[src/rtl/pipeline_run_ctrl.sv]
// Run/step/halt controller for a pipelined core with clock-enable gating and performance counters.
// Optional breakpoint logic is compiled in when RUN_CTRL_BREAKPOINT_EN is defined.
module pipeline_run_ctrl (
    input  logic        clk,
    input  logic        reset,
    input  logic        run_req,
    input  logic        halt_req,
    input  logic        step_req,
    input  logic [15:0] step_count,
    input  logic        core_halt,
    input  logic [31:0] pc,
    input  logic        bp_en,
    input  logic [31:0] bp_addr,
    input  logic        branch_stall,
    input  logic        load_stall,
    input  logic        cnt_clr,
    output logic        cpu_clk_en,
    output logic [1:0]  state,
    output logic [1:0]  halt_cause,
    output logic        step_done,
    output logic [31:0] cycle_count,
    output logic [31:0] instr_count,
    output logic [31:0] load_stall_count,
    output logic [31:0] branch_stall_count
);

    // state | meaning
    // IDLE  | out of reset, core clock gated
    // RUN   | free-running until halt_req, core_halt or breakpoint
    // STEP  | running for 'remaining' enabled cycles
    // HALT  | stopped; halt_cause records why
    typedef enum logic [1:0] {
        S_IDLE = 2'd0,
        S_RUN  = 2'd1,
        S_STEP = 2'd2,
        S_HALT = 2'd3
    } state_t;

    state_t      cur;
    logic [15:0] remaining;
    logic        bp_hit;

    assign state = cur;

`ifdef RUN_CTRL_BREAKPOINT_EN
    logic bp_skip;
    // bp_skip lets a core resumed from a breakpoint execute the breakpoint PC once
    assign bp_hit = bp_en && (pc == bp_addr) && !bp_skip;
`else
    logic unused_bp;
    assign unused_bp = ^{bp_en, bp_addr, pc};
    assign bp_hit    = 1'b0;
`endif

    assign cpu_clk_en = ((cur == S_RUN) || (cur == S_STEP)) && !bp_hit;

    always_ff @(posedge clk) begin
        if (reset) begin
            cur        <= S_IDLE;
            halt_cause <= 2'd0;
            step_done  <= 1'b0;
            remaining  <= 16'd0;
`ifdef RUN_CTRL_BREAKPOINT_EN
            bp_skip    <= 1'b0;
`endif
        end else begin
            step_done <= 1'b0;
`ifdef RUN_CTRL_BREAKPOINT_EN
            if (cpu_clk_en) begin
                bp_skip <= 1'b0;
            end
`endif
            case (cur)
                S_IDLE, S_HALT: begin
                    if (halt_req) begin
                        cur <= cur;
                    end else if (step_req) begin
                        if (step_count != 16'd0) begin
                            cur        <= S_STEP;
                            remaining  <= step_count;
                            halt_cause <= 2'd0;
`ifdef RUN_CTRL_BREAKPOINT_EN
                            bp_skip    <= (halt_cause == 2'd3);
`endif
                        end
                    end else if (run_req) begin
                        cur        <= S_RUN;
                        halt_cause <= 2'd0;
`ifdef RUN_CTRL_BREAKPOINT_EN
                        bp_skip    <= (halt_cause == 2'd3);
`endif
                    end
                end
                S_RUN: begin
                    if (halt_req) begin
                        cur        <= S_HALT;
                        halt_cause <= 2'd1;
                    end else if (core_halt && cpu_clk_en) begin
                        cur        <= S_HALT;
                        halt_cause <= 2'd2;
                    end else if (bp_hit) begin
                        cur        <= S_HALT;
                        halt_cause <= 2'd3;
                    end
                end
                S_STEP: begin
                    if (halt_req) begin
                        cur        <= S_HALT;
                        halt_cause <= 2'd1;
                        remaining  <= 16'd0;
                    end else if (core_halt && cpu_clk_en) begin
                        cur        <= S_HALT;
                        halt_cause <= 2'd2;
                        remaining  <= 16'd0;
                    end else if (bp_hit) begin
                        cur        <= S_HALT;
                        halt_cause <= 2'd3;
                        remaining  <= 16'd0;
                    end else if (cpu_clk_en) begin
                        if (remaining == 16'd1) begin
                            cur        <= S_HALT;
                            halt_cause <= 2'd0;
                            step_done  <= 1'b1;
                            remaining  <= 16'd0;
                        end else begin
                            remaining <= remaining - 16'd1;
                        end
                    end
                end
                default: begin
                    cur <= S_IDLE;
                end
            endcase
        end
    end

    // Clear wins over any same-edge increment; counters wrap freely
    always_ff @(posedge clk) begin
        if (reset || cnt_clr) begin
            cycle_count        <= 32'd0;
            instr_count        <= 32'd0;
            load_stall_count   <= 32'd0;
            branch_stall_count <= 32'd0;
        end else if (cpu_clk_en) begin
            cycle_count <= cycle_count + 32'd1;
            if (branch_stall) begin
                branch_stall_count <= branch_stall_count + 32'd1;
            end else begin
                instr_count <= instr_count + 32'd1;
            end
            if (load_stall) begin
                load_stall_count <= load_stall_count + 32'd1;
            end
        end
    end

endmodule

[config.mk]
export PLATFORM = asap7
export DESIGN_NAME = pipeline_run_ctrl
export DESIGN_NICKNAME = d
export VERILOG_FILES = /design/src/rtl/pipeline_run_ctrl.sv
export SDC_FILE = /design/constraint.sdc
export NUM_CORES = 1
export LEC_CHECK = 0
export BUFFER_PORTS_ARGS = -buffer_cell BUFx4_ASAP7_75t_R
export CAP_MARGIN = 10
export CELL_PAD_IN_SITES_DETAIL_PLACEMENT = 1
export CELL_PAD_IN_SITES_GLOBAL_PLACEMENT = 1
export CORE_ASPECT_RATIO = 1.25
export CORE_MARGIN = 1.2
export CORE_UTILIZATION = 38
export CORNER = BC
export DETAILED_ROUTE_END_ITERATION = 8
export HOLD_SLACK_MARGIN = 15.0
export PLACE_DENSITY_LB_ADDON = 0.1
export SYNTH_ARGS = -nofsm -noshare
export SYNTH_HDL_FRONTEND = slang
export SYNTH_SLANG_ARGS = --single-unit
[constraint.sdc]
# times in ps, capacitances in fF
create_clock -name clk -period 240 [get_ports clk]
set_clock_uncertainty 15 [all_clocks]
set_input_delay 48 -clock clk [delete_from_list [all_inputs] [get_ports clk]]
set_output_delay 48 -clock clk [all_outputs]
set_load 1 [all_outputs]
# --- After elaboration in Yosys (flattened, before gate mapping) ---
# Index checks and enable logic that the tools add are counted.
word_totals:
  regBits: 149
  in_bits: 90
  out_inout_bits: 134
  wordCells: 72
classes:
  addsub: 5
  eq_ne: 12
  mux: 31
  bitwise: 3
  n_reduce_logical: 13
ops:
  columns: ["cell", "count"]
  rows:
  - ["32-bit by 1-bit adder with 32-bit output, second input constant", 4]
  - ["16-bit two-way mux", 7]
  - ["2-bit two-way mux", 20]
  - ["16-bit case mux with 2 select lines", 1]
  - ["16-bit by 1-bit == test with 1-bit output, second input constant", 1]
  - ["16-bit nonzero test", 1]
  - ["16-bit by 1-bit subtractor with 16-bit output, second input constant", 1]
  - ["2-bit case mux with 3 select lines", 2]
  - ["4-bit by 2-bit inequality test with 1-bit output, second input constant", 2]
  - ["2-bit inequality test, second input constant", 3]
  - ["3-bit inequality test, second input constant", 2]
  - ["2-bit AND reduction", 3]
  - ["6-bit AND reduction", 1]
  - ["5-bit AND reduction", 1]
  - ["5-bit OR reduction", 1]
  - ["2-bit == test, second input constant", 2]
  - ["3-bit by 2-bit inequality test with 1-bit output, second input constant", 1]
  - ["1-bit NOT", 3]
  - ["2-bit by 1-bit == test with 1-bit output, second input constant", 1]
  - ["2-bit logical NOT", 1]
  - ["1-bit logical OR", 2]
  - ["2-bit nonzero test", 1]
  - ["2-bit OR reduction", 1]
  - ["1-bit logical AND", 1]
  - ["1-bit two-way mux", 1]

# --- Longest topological paths before layout ---
# Gate-level depths: netlist of the first run.
depth:
  depth_word: 6
  depth_mapped: 7
  mapped_depth_nobuf: 5

# --- Worst setup path before layout of the first run ---
# No wires, ideal clock.
synth_timing:
  kind: "reg2reg"
  start: "register load_stall_count[9]"
  end: "register load_stall_count[23]"
  setup_ps: 15.0
  arrival_ps: 205.7
  required_time_ps: 210.0
  slack_ps: 4.2
  stages_incl_launch_ff: 7
  path_buffers: 1
  period_less_slack_ps: 235.8
  cell_sequence: "DFFHQNx1 -> OR4x1 -> OR5x1 -> OR2x2 -> BUFx2 -> XNOR2x2 -> AND2x2"
synth_via:
  elab_chain_len: 1
synth_rtl:
  columns: ["element", "line", "rtl"]
  rows:
  - ["start, declared", "23", "output logic [31:0] load_stall_count,"]
  - ["start signal, assigned", "152", "load_stall_count <= load_stall_count + 32'd1;"]
  - ["32-bit by 1-bit adder with 32-bit output", "152", null]
# No other way between the ends.
# A chain may end at the register's enable or synchronous reset.

# --- Worst setup path after layout of the first run ---
layout_timing:
  start: "register cur[1], in the netlist state[1]"
  end: "register load_stall_count[30]"
layout_via:
  elab_chain_len: 3
  elab_cells_between_ends: 4
  classes_between: "eq/ne (2); reduce/logical (2)"
layout_rtl:
  columns: ["element", "line", "rtl"]
  rows:
  - ["start, declared", "39", "state_t cur;"]
  - ["start signal, assigned", "76", "cur <= cur;"]
  - ["2-bit by 1-bit == test with 1-bit output or 2-bit == test (tied branches)", "55", "assign cpu_clk_en = ((cur == S_RUN) || (cur == S_STEP)) && !bp_hit;"]
  - ["1-bit logical OR *", "55", null]
  - ["2-bit AND reduction (no line) *", null, null]
# Every way passes the cells marked *; elsewhere a longest branch is shown, timed or not.

==> metrics.cfg, run 1 <==
[placed_design]
gp_congestion=0.549
dp_hpwl_um=2160
place_area_um2=141
numPortBuffers=158

[routing]
drt-initial-drc-count=129
dr_wl_m3_um=1450
wl_m4_um=165
vias=9231
drc=0
wl_per_cell_um=2.05
post_drt_via_cell_ratio=6.77
wirelength_m2_um=1110
routed_wl_um=2790
ant_nets=0
dr.pass1.iters=3

[sta]
rsz0062_at_grt=yes
drv_slew=0
setup_tns_ps=0
fmax_mhz=4270
finalHoldViolCount=0
setup-violations-final=0
worst-slew-pin-transition_ps=92.3
timing.final.crit_period_ps=234
relSlewSlack_pct=71.1
period_share_pct=97.6
holdWs_ps=19.1

[critical_path]
r2r_slack_ps=6
path_class=reg2reg
worstPathMaxFanout=10
crit_path_end_kind=flip-flop
worstPathRequired_ps=281
worstPathArrival_ps=275
cp-start-kind=flip-flop

[power]
totalPowerFinal_w=0.00240
peakVddDrop_mv=5.60
power.leakage_nw=107
power_density_nw_per_um2=15800

[final_layout]
diodes=0
syn2layout_area_growth_pct=30.6
multi_input_area_um2=62.9
nFillCells=2143
postLayoutCoreUtil_pct=50.8
seq_area_um2=43.4
final_common_cell=BUFx4
final_cell_mix=BUFx4 (158), DFFHQNx1 (149), INVx1 (147)
final_area_um2=152
nets=1298
drive_gt1_share_pct=43.0

[global_route]
grt_use_total_pct=8.59
grt_pass1_wl_um=4460
overflow=0
grt_max_degree=33
grt_pass1_vias=9127

[yosys]
syn_area_um2=116
yosysSeqAreaShare_pct=37.3
ys_warn_count=1
synth_flop_cell=DFFHQNx1
synthesis.instances=931
async_flop_share_pct=0
ys_ff_latch=149
syn_nets=1021
synth.distinct_cells=35
post_synth.cell_area_avg_um2=0.125

[floorplan]
die_y_um=22.0
rows=71
initial_core_util_pct=38.9
fp.dieArea_um2=397
die_x_um=18.1
io_pins=224
core_um2=299

[run]
maxCapViolations=0

[run_status]
status=finished, final reports clean

[clocking]
root_buffer=BUFx4
path_clk_slew_ps=13
clock_latency_ps=63
cts_tree=done
cts_made_buffers=17
cts_max_path_buffers=2
htreeDepth=4
cts.sinks=149

[min_path]
hp-class=in2reg

metal layers:
layer | track usage, % | vias to the layer above | share of wire (%)
M7 | 0 | - | 0
M6 | 0 | 0 | 0
M5 | 2.12 | 0 | 2.5
M4 | 2.52 | 95 | 5.9
M3 | 18.6 | 340 | 52
M2 | 18.3 | 5052 | 40
M1 | - | 3744 | -
cell usage after synthesis (all sizes together) (4+ instances only):
| master | number | area share, % |
|---|---|---|
| AND2 | 59 | 4.4 |
| AND3 | 65 | 4.9 |
| AND4 | 9 | 0.79 |
| AND5 | 12 | 1.2 |
| AO21 | 18 | 1.4 |
| AO22 | 11 | 1.2 |
| AO32 | 22 | 2.2 |
| AOI21 | 10 | 1.0 |
| AOI211 | 6 | 0.90 |
| AOI22 | 4 | 0.50 |
| BUF | 46 | 3.1 |
| DFFHQN | 149 | 37 |
| INV | 150 | 5.6 |
| NAND2 | 31 | 2.3 |
| NOR2 | 26 | 2.0 |
| NOR3 | 6 | 0.94 |
| OA21 | 22 | 1.9 |
| OA211 | 5 | 0.50 |
| OA31 | 7 | 1.3 |
| OAI21 | 32 | 3.2 |
| OR2 | 41 | 3.1 |
| OR3 | 70 | 5.3 |
| OR4 | 42 | 3.7 |
| OR5 | 32 | 3.2 |
| XNOR2 | 51 | 7.1 |
cells by family (layout without fill, tap and decap cells):
| kind of cell | count (synthesis) | after routing | share of synthesized area (%) |
|---|---|---|---|
| flip-flops | 149 | 149 | 37.3 |
| XOR/XNOR | 51 | 51 | 7.15 |
| buffers and inverters | 196 | 486 | 8.78 |
| AO/OA/AOI/OAI | 140 | 140 | 14.7 |
| AND/OR/NAND/NOR | 395 | 395 | 32.0 |
per-stage QoR:
| step | setup slack, ps | instances |
|---|---|---|
| CTS | -4.36 | 1356 |
| floorplan | 4.22 | 931 |
| global placement | 0.0844 | 1268 |
| finish | 5.77 | 1363 |
| global route | -3.00 | 1363 |
| detailed placement | -0.917 | 1268 |
power breakdown:
| part | switching (W) | internal [W] | total [W] |
|---|---|---|---|
| registers | 0.0000207 | 0.000968 | 0.000988 |
| logic | 0.000172 | 0.000180 | 0.000352 |
| clock network | 0.000402 | 0.000661 | 0.00106 |
timing repair:
item,4_1_cts,5_1_grt
pin swaps,1,9
endpoints found under the hold margin,35,1
setup buffers,2,8
resized for setup,4,11
hold buffers,55,1
setup endpoints to repair,2,53
registers in the layout, summed over array words and instances (netlist names):
name and count:
instr_count 32, branch_stall_count 32, halt_cause 2, remaining 16
load_stall_count 32, step_done 1, state 2, cycle_count 32
final cells by class:
class,instances,share of cell area (%)
sequential,149,28.6
tap,142,2.72
multi-input combinational,586,41.4
clock buffer,26,3.63
clock inverter,6,0.479
timing repair buffer,304,18.9
inverter,150,4.36
path summary, 6_finish.rpt:
check,cells past startpoint,start,end
max reg2reg,6,state[1]$_SDFFE_PP0P_,load_stall_count[30]$_SDFFE_PP0P_
max,6,state[1]$_SDFFE_PP0P_,load_stall_count[30]$_SDFFE_PP0P_
min reg2reg,1,branch_stall_count[27]$_SDFFE_PP0P_,branch_stall_count[27]$_SDFFE_PP0P_
min,4,branch_stall,branch_stall_count[0]$_SDFFE_PP0P_
critical path, stage by stage, from the launching register on:
cell      delay, ps
DFFHQNx1         42
XNOR2x1          22
BUFx6f           18
OR5x2            49
OR4x1            40
XNOR2x2          24
AND2x2           14
Power figures use the tool's default switching activity.
==> inputs of run 2 (changes only) <==
--- a/config.mk
+++ b/config.mk
@@ -9,7 +9,6 @@
 export CAP_MARGIN = 10
 export CELL_PAD_IN_SITES_DETAIL_PLACEMENT = 1
 export CELL_PAD_IN_SITES_GLOBAL_PLACEMENT = 1
-export CORE_ASPECT_RATIO = 1.25
 export CORE_MARGIN = 1.2
 export CORE_UTILIZATION = 38
 export CORNER = BC
==> metrics.cfg, run 2 (same netlist as run 1, synthesis figures left out) <==
[global_route]
grt_pass1_vias=8958
overflow=0
grt_use_total_pct=8.49
grt_max_degree=34
grt_pass1_wl_um=4340

[clocking]
cts_max_path_buffers=2
htreeDepth=4
cts_tree=done
clock_latency_ps=63
cts.sinks=149
path_clk_slew_ps=12
root_buffer=BUFx4
cts_made_buffers=17

[critical_path]
slowest_delay_ps=42
worstPathRequired_ps=282
crit_chain=XNOR2x1 > BUFx6f > OR4x1 > BUFx3 > OR3x2 > OA21x2 > OA21x2
cp-start-kind=flip-flop
crit_path_end_kind=flip-flop
path_delay_family=simple AND/OR/NAND/NOR gates
critPathMostFrequentCell=OA21x2
worstPathMaxFanout=7
crit_slowest_cell=DFFHQNx1
path_class=reg2reg
worstPathArrival_ps=277
cp.buffers_inverters=2
r2r_slack_ps=5

[routing]
wl_per_cell_um=2.04
drt-initial-drc-count=162
drc=0
routed_wl_um=2730
post_drt_via_cell_ratio=6.83
dr.pass1.iters=3
ant_nets=0
vias=9153

[floorplan]
io_pins=224
die_x_um=19.9
fp.dieArea_um2=396
die_y_um=19.9
rows=64
initial_core_util_pct=38.6
core_um2=301

[min_path]
hp-class=in2reg

[sta]
fmax_mhz=4250
drv_slew=0
period_share_pct=98.0
relSlewSlack_pct=72.2
worst-slew-pin-transition_ps=89.1
setup-violations-final=0
finalHoldViolCount=0
rsz0062_at_grt=yes
timing.final.crit_period_ps=235

[placed_design]
place_area_um2=140
dp_hpwl_um=2070
numPortBuffers=158
gp_congestion=0.530

[power]
power_density_nw_per_um2=14900
power.leakage_nw=106
peakVddDrop_mv=5.21

[final_layout]
drive_gt1_share_pct=42.5
final_cell_mix=BUFx4 (158), DFFHQNx1 (149), INVx1 (148)
diodes=0
nFillCells=2098
seq_area_um2=43.4
nets=1293
final_common_cell=BUFx4
postLayoutCoreUtil_pct=49.8
multi_input_area_um2=62.9
final_area_um2=150
syn2layout_area_growth_pct=28.8

[run]
maxCapViolations=0

[run_status]
status=finished, final reports clean

==> run 2: metal layers <==
layer | GRT usage, % | routed length [um] | vias to the layer above
M2 | 18.5 | 1110 | 4979
M4 | 2.37 | 169 | 105
M7 | 0 | 0 | -
M6 | 0 | 0 | 0
M5 | 2.60 | 102 | 0
M1 | - | - | 3732
M3 | 17.6 | 1350 | 337
==> run 2: timing repair <==
| action | CTS | global route |
|---|---|---|
| hold buffers | 48 | 0 |
| setup buffers | 2 | 11 |
| endpoints found under the setup margin | 4 | 26 |
| cloned | 0 | 1 |
| endpoints found under the hold margin | 37 | 0 |
| resized for setup | 5 | 9 |
| pin swaps | 4 | 18 |
==> run 2: worst paths after layout <==
path	startpoint	endpoint	cells past startpoint
min	step_count[14]	remaining[14]$_SDFFE_PP0P_	4
max	state[0]$_SDFFE_PP0P_	instr_count[14]$_SDFFE_PP0P_	7
max reg2reg	state[0]$_SDFFE_PP0P_	instr_count[14]$_SDFFE_PP0P_	7
min reg2reg	branch_stall_count[27]$_SDFFE_PP0P_	branch_stall_count[27]$_SDFFE_PP0P_	1
==> run 2: where the power goes <==
group	leakage (nW)	internal [W]	switching (W)
registers	24.5	0.000969	0.0000219
clock network	4.52	0.000544	0.000357
logic	77.2	0.000174	0.000167
total	106	0.00169	0.000546
==> run 2: cell type report <==
cell class	count	share of cell area (%)
Tap cell	128	2.49
Clock inverter	2	0.0972
Sequential cell	149	29.0
Inverter	150	4.40
Timing Repair Buffer	299	18.9
Multi-Input combinational cell	586	42.0
Clock buffer	26	3.17
==> run 2: worst reg2reg max path, stage by stage (launching register included) <==
cell      delay, ps
DFFHQNx1         42
XNOR2x1          24
BUFx6f           18
OR4x1            37
BUFx3            22
OR3x2            34
OA21x2           22
OA21x2           16
==> run 2: metrics by stage <==
step / total power (W) / worst slack (ps) / hold slack, ps / std cells / TNS, ps
floorplan: 0.00125 / 4.22 / 22.5 / 931 / 0
global placement: 0.00132 / -2.75 / 24.2 / 1250 / -5.70
detailed placement: 0.00132 / -4.33 / 24.6 / 1250 / -9.94
CTS: 0.00224 / 0.217 / 15.1 / 1328 / 0
global route: 0.00230 / -3.11 / 15.7 / 1340 / -11.0
finish: 0.00223 / 4.80 / 19.1 / 1340 / 0
==> inputs of run 3 (changes only) <==
--- a/config.mk
+++ b/config.mk
@@ -5,12 +5,13 @@
 export SDC_FILE = /design/constraint.sdc
 export NUM_CORES = 1
 export LEC_CHECK = 0
+export ABC_AREA = 1
 export BUFFER_PORTS_ARGS = -buffer_cell BUFx4_ASAP7_75t_R
 export CAP_MARGIN = 10
 export CELL_PAD_IN_SITES_DETAIL_PLACEMENT = 1
 export CELL_PAD_IN_SITES_GLOBAL_PLACEMENT = 1
 export CORE_MARGIN = 1.2
-export CORE_UTILIZATION = 38
+export CORE_UTILIZATION = 39
 export CORNER = BC
 export DETAILED_ROUTE_END_ITERATION = 8
 export HOLD_SLACK_MARGIN = 15.0
==> metrics.cfg, run 3 <==
[run_status]
status=finished, final reports clean

[yosys]
async_flop_share_pct=0
yosysSeqAreaShare_pct=30.6
yosys.cell_count.top_type=NOR2x1
ys_ff_latch=149
synth_flop_cell=DFFHQNx1
syn_nets=1316
netlist_top_cells_count=NOR2x1 (193), INVx1 (186), DFFHQNx1 (149), NAND2x1 (116), AND3x1 (89)
ys_warn_count=1
synthesis.instances=1226
post_synth.cell_area_avg_um2=0.116
synth.distinct_cells=37
synth_top_area_cell=DFFHQNx1
ys_top_cells_by_area=DFFHQNx1 (31%), NOR2x1 (12%), NAND2x1 (7.2%)
syn_area_um2=142
synth_top_area_share_pct=30.6

[final_layout]
nFillCells=2570
final_common_cell=NOR2x1
syn2layout_area_growth_pct=23.6
final_cell_mix=NOR2x1 (189), INVx1 (185), BUFx4 (158)
diodes=0
drive_gt1_share_pct=31.8
nets=1561

[clocking]
cts.sinks=149
htreeDepth=4
path_clk_slew_ps=12
clock_latency_ps=65
cts_max_path_buffers=2
cts_tree=done
root_buffer=BUFx4
cts_made_buffers=17

[routing]
vias=10741
post_drt_via_cell_ratio=6.61
wl_per_cell_um=2.03
ant_nets=0
drc=0
drt-initial-drc-count=131
routed_wl_um=3300
dr.pass1.iters=4

[power]
power.leakage_nw=111
totalPowerFinal_w=0.00267
power_density_nw_per_um2=15300
peakVddDrop_mv=5.13

[floorplan]
rows=70
die_y_um=21.5
die_x_um=21.5
io_pins=224
core_um2=359
fp.dieArea_um2=461
initial_core_util_pct=39.5

[min_path]
min_path_cells=6
hp-class=in2reg

[sta]
period_share_pct=97.4
relSlewSlack_pct=77.8
finalHoldViolCount=0
fmax_mhz=4280
timing.final.crit_period_ps=234
setup-violations-final=0
rsz0062_at_grt=yes
setup_tns_ps=0
worst-slew-pin-transition_ps=71.0
drv_slew=0
layout_setup_ws_ps=6.27

[critical_path]
worstPathMaxFanout=3
worstPathRequired_ps=177
path_class=reg2out
cp-start-kind=flip-flop
ff2ff_path_depth=12
worstPathArrival_ps=171
crit_path_end_kind=output port

[placed_design]
numPortBuffers=158
dp_hpwl_um=2560
place_ws_ps=-6.33
gp_congestion=0.549

[global_route]
grt_pass1_vias=10417
grt_max_degree=34
overflow=0
grt_pass1_wl_um=5240
grt_use_total_pct=8.78

[run]
maxCapViolations=0

==> run 3: final timing paths <==
path                                            from                                 end  slack, ps
setup / recovery               state[1]$_SDFFE_PP0P_                          cpu_clk_en          6
hold / removal                         step_count[6]           remaining[6]$_SDFFE_PP0P_         20
setup reg to reg               state[1]$_SDFFE_PP0P_        instr_count[22]$_SDFFE_PP0P_          8
hold reg to reg   branch_stall_count[1]$_SDFFE_PP0P_  branch_stall_count[1]$_SDFFE_PP0P_         25
==> run 3: logic make-up (layout without fill, tap and decap cells) <==
logic type / after synthesis / after routing / synth area share, %
flip-flops: 149 / 149 / 30.6
buffers and inverters: 228 / 486 / 8.09
XOR/XNOR: 13 / 13 / 1.47
AO/OA/AOI/OAI: 239 / 239 / 18.8
AND/OR/NAND/NOR: 597 / 597 / 41.0
==> run 3: worst max-delay path: stages (launching register included) <==
cell	delay, ps
DFFHQNx2	52
INVx4	10
NAND2x2	9
NAND2x2	11
BUFx6f	14
BUFx6f	11
==> run 3: power by group <==
group	total (W)	internal [W]	switching, W
Clock	0.00117	0.000754	0.000414
Sequential	0.000996	0.000972	0.0000239
Combinational	0.000511	0.000229	0.000282
==> run 3: through the flow <==
stage          util [%]  hold slack (ps)  cells  cell area, um2
3_3_place_gp       45.5             24.0   1534             164
5_1_grt            48.8             16.5   1624             175
2_1_floorplan         -             23.0   1226             142
4_1_cts            48.5             16.0   1617             174
3_5_place_dp       45.5             24.7   1534             164
6_report           48.8             19.6   1624             175
==> run 3: timing repair <==
action                     in CTS  in global routing
gates resized for setup         5                 10
gates cloned                    0                  0
hold endpoints to repair       28                  0
setup buffers                   6                  7
pin swaps                       2                  4
setup endpoints to repair       2                 21
hold buffers                   45                  0
==> run 3: final cells by class <==
cell class,count,area (um2),area share [%]
clock buffers,27,6.24,3.56
flip-flops and latches,149,43.5,24.8
repair buffers,262,25.1,14.3
inverters,192,8.56,4.88
clock inverters,5,0.423,0.241
multi-input cells,849,87.4,49.9
well taps,140,4.08,2.33
==> run 3: metal layers <==
layer	vias up	routed length, um	track usage [%]
M1	4419	-	-
M2	5883	1390	19.7
M3	338	1600	17.9
M4	101	223	3.08
M5	0	86	1.99
M6	0	0	0
M7	-	0	0
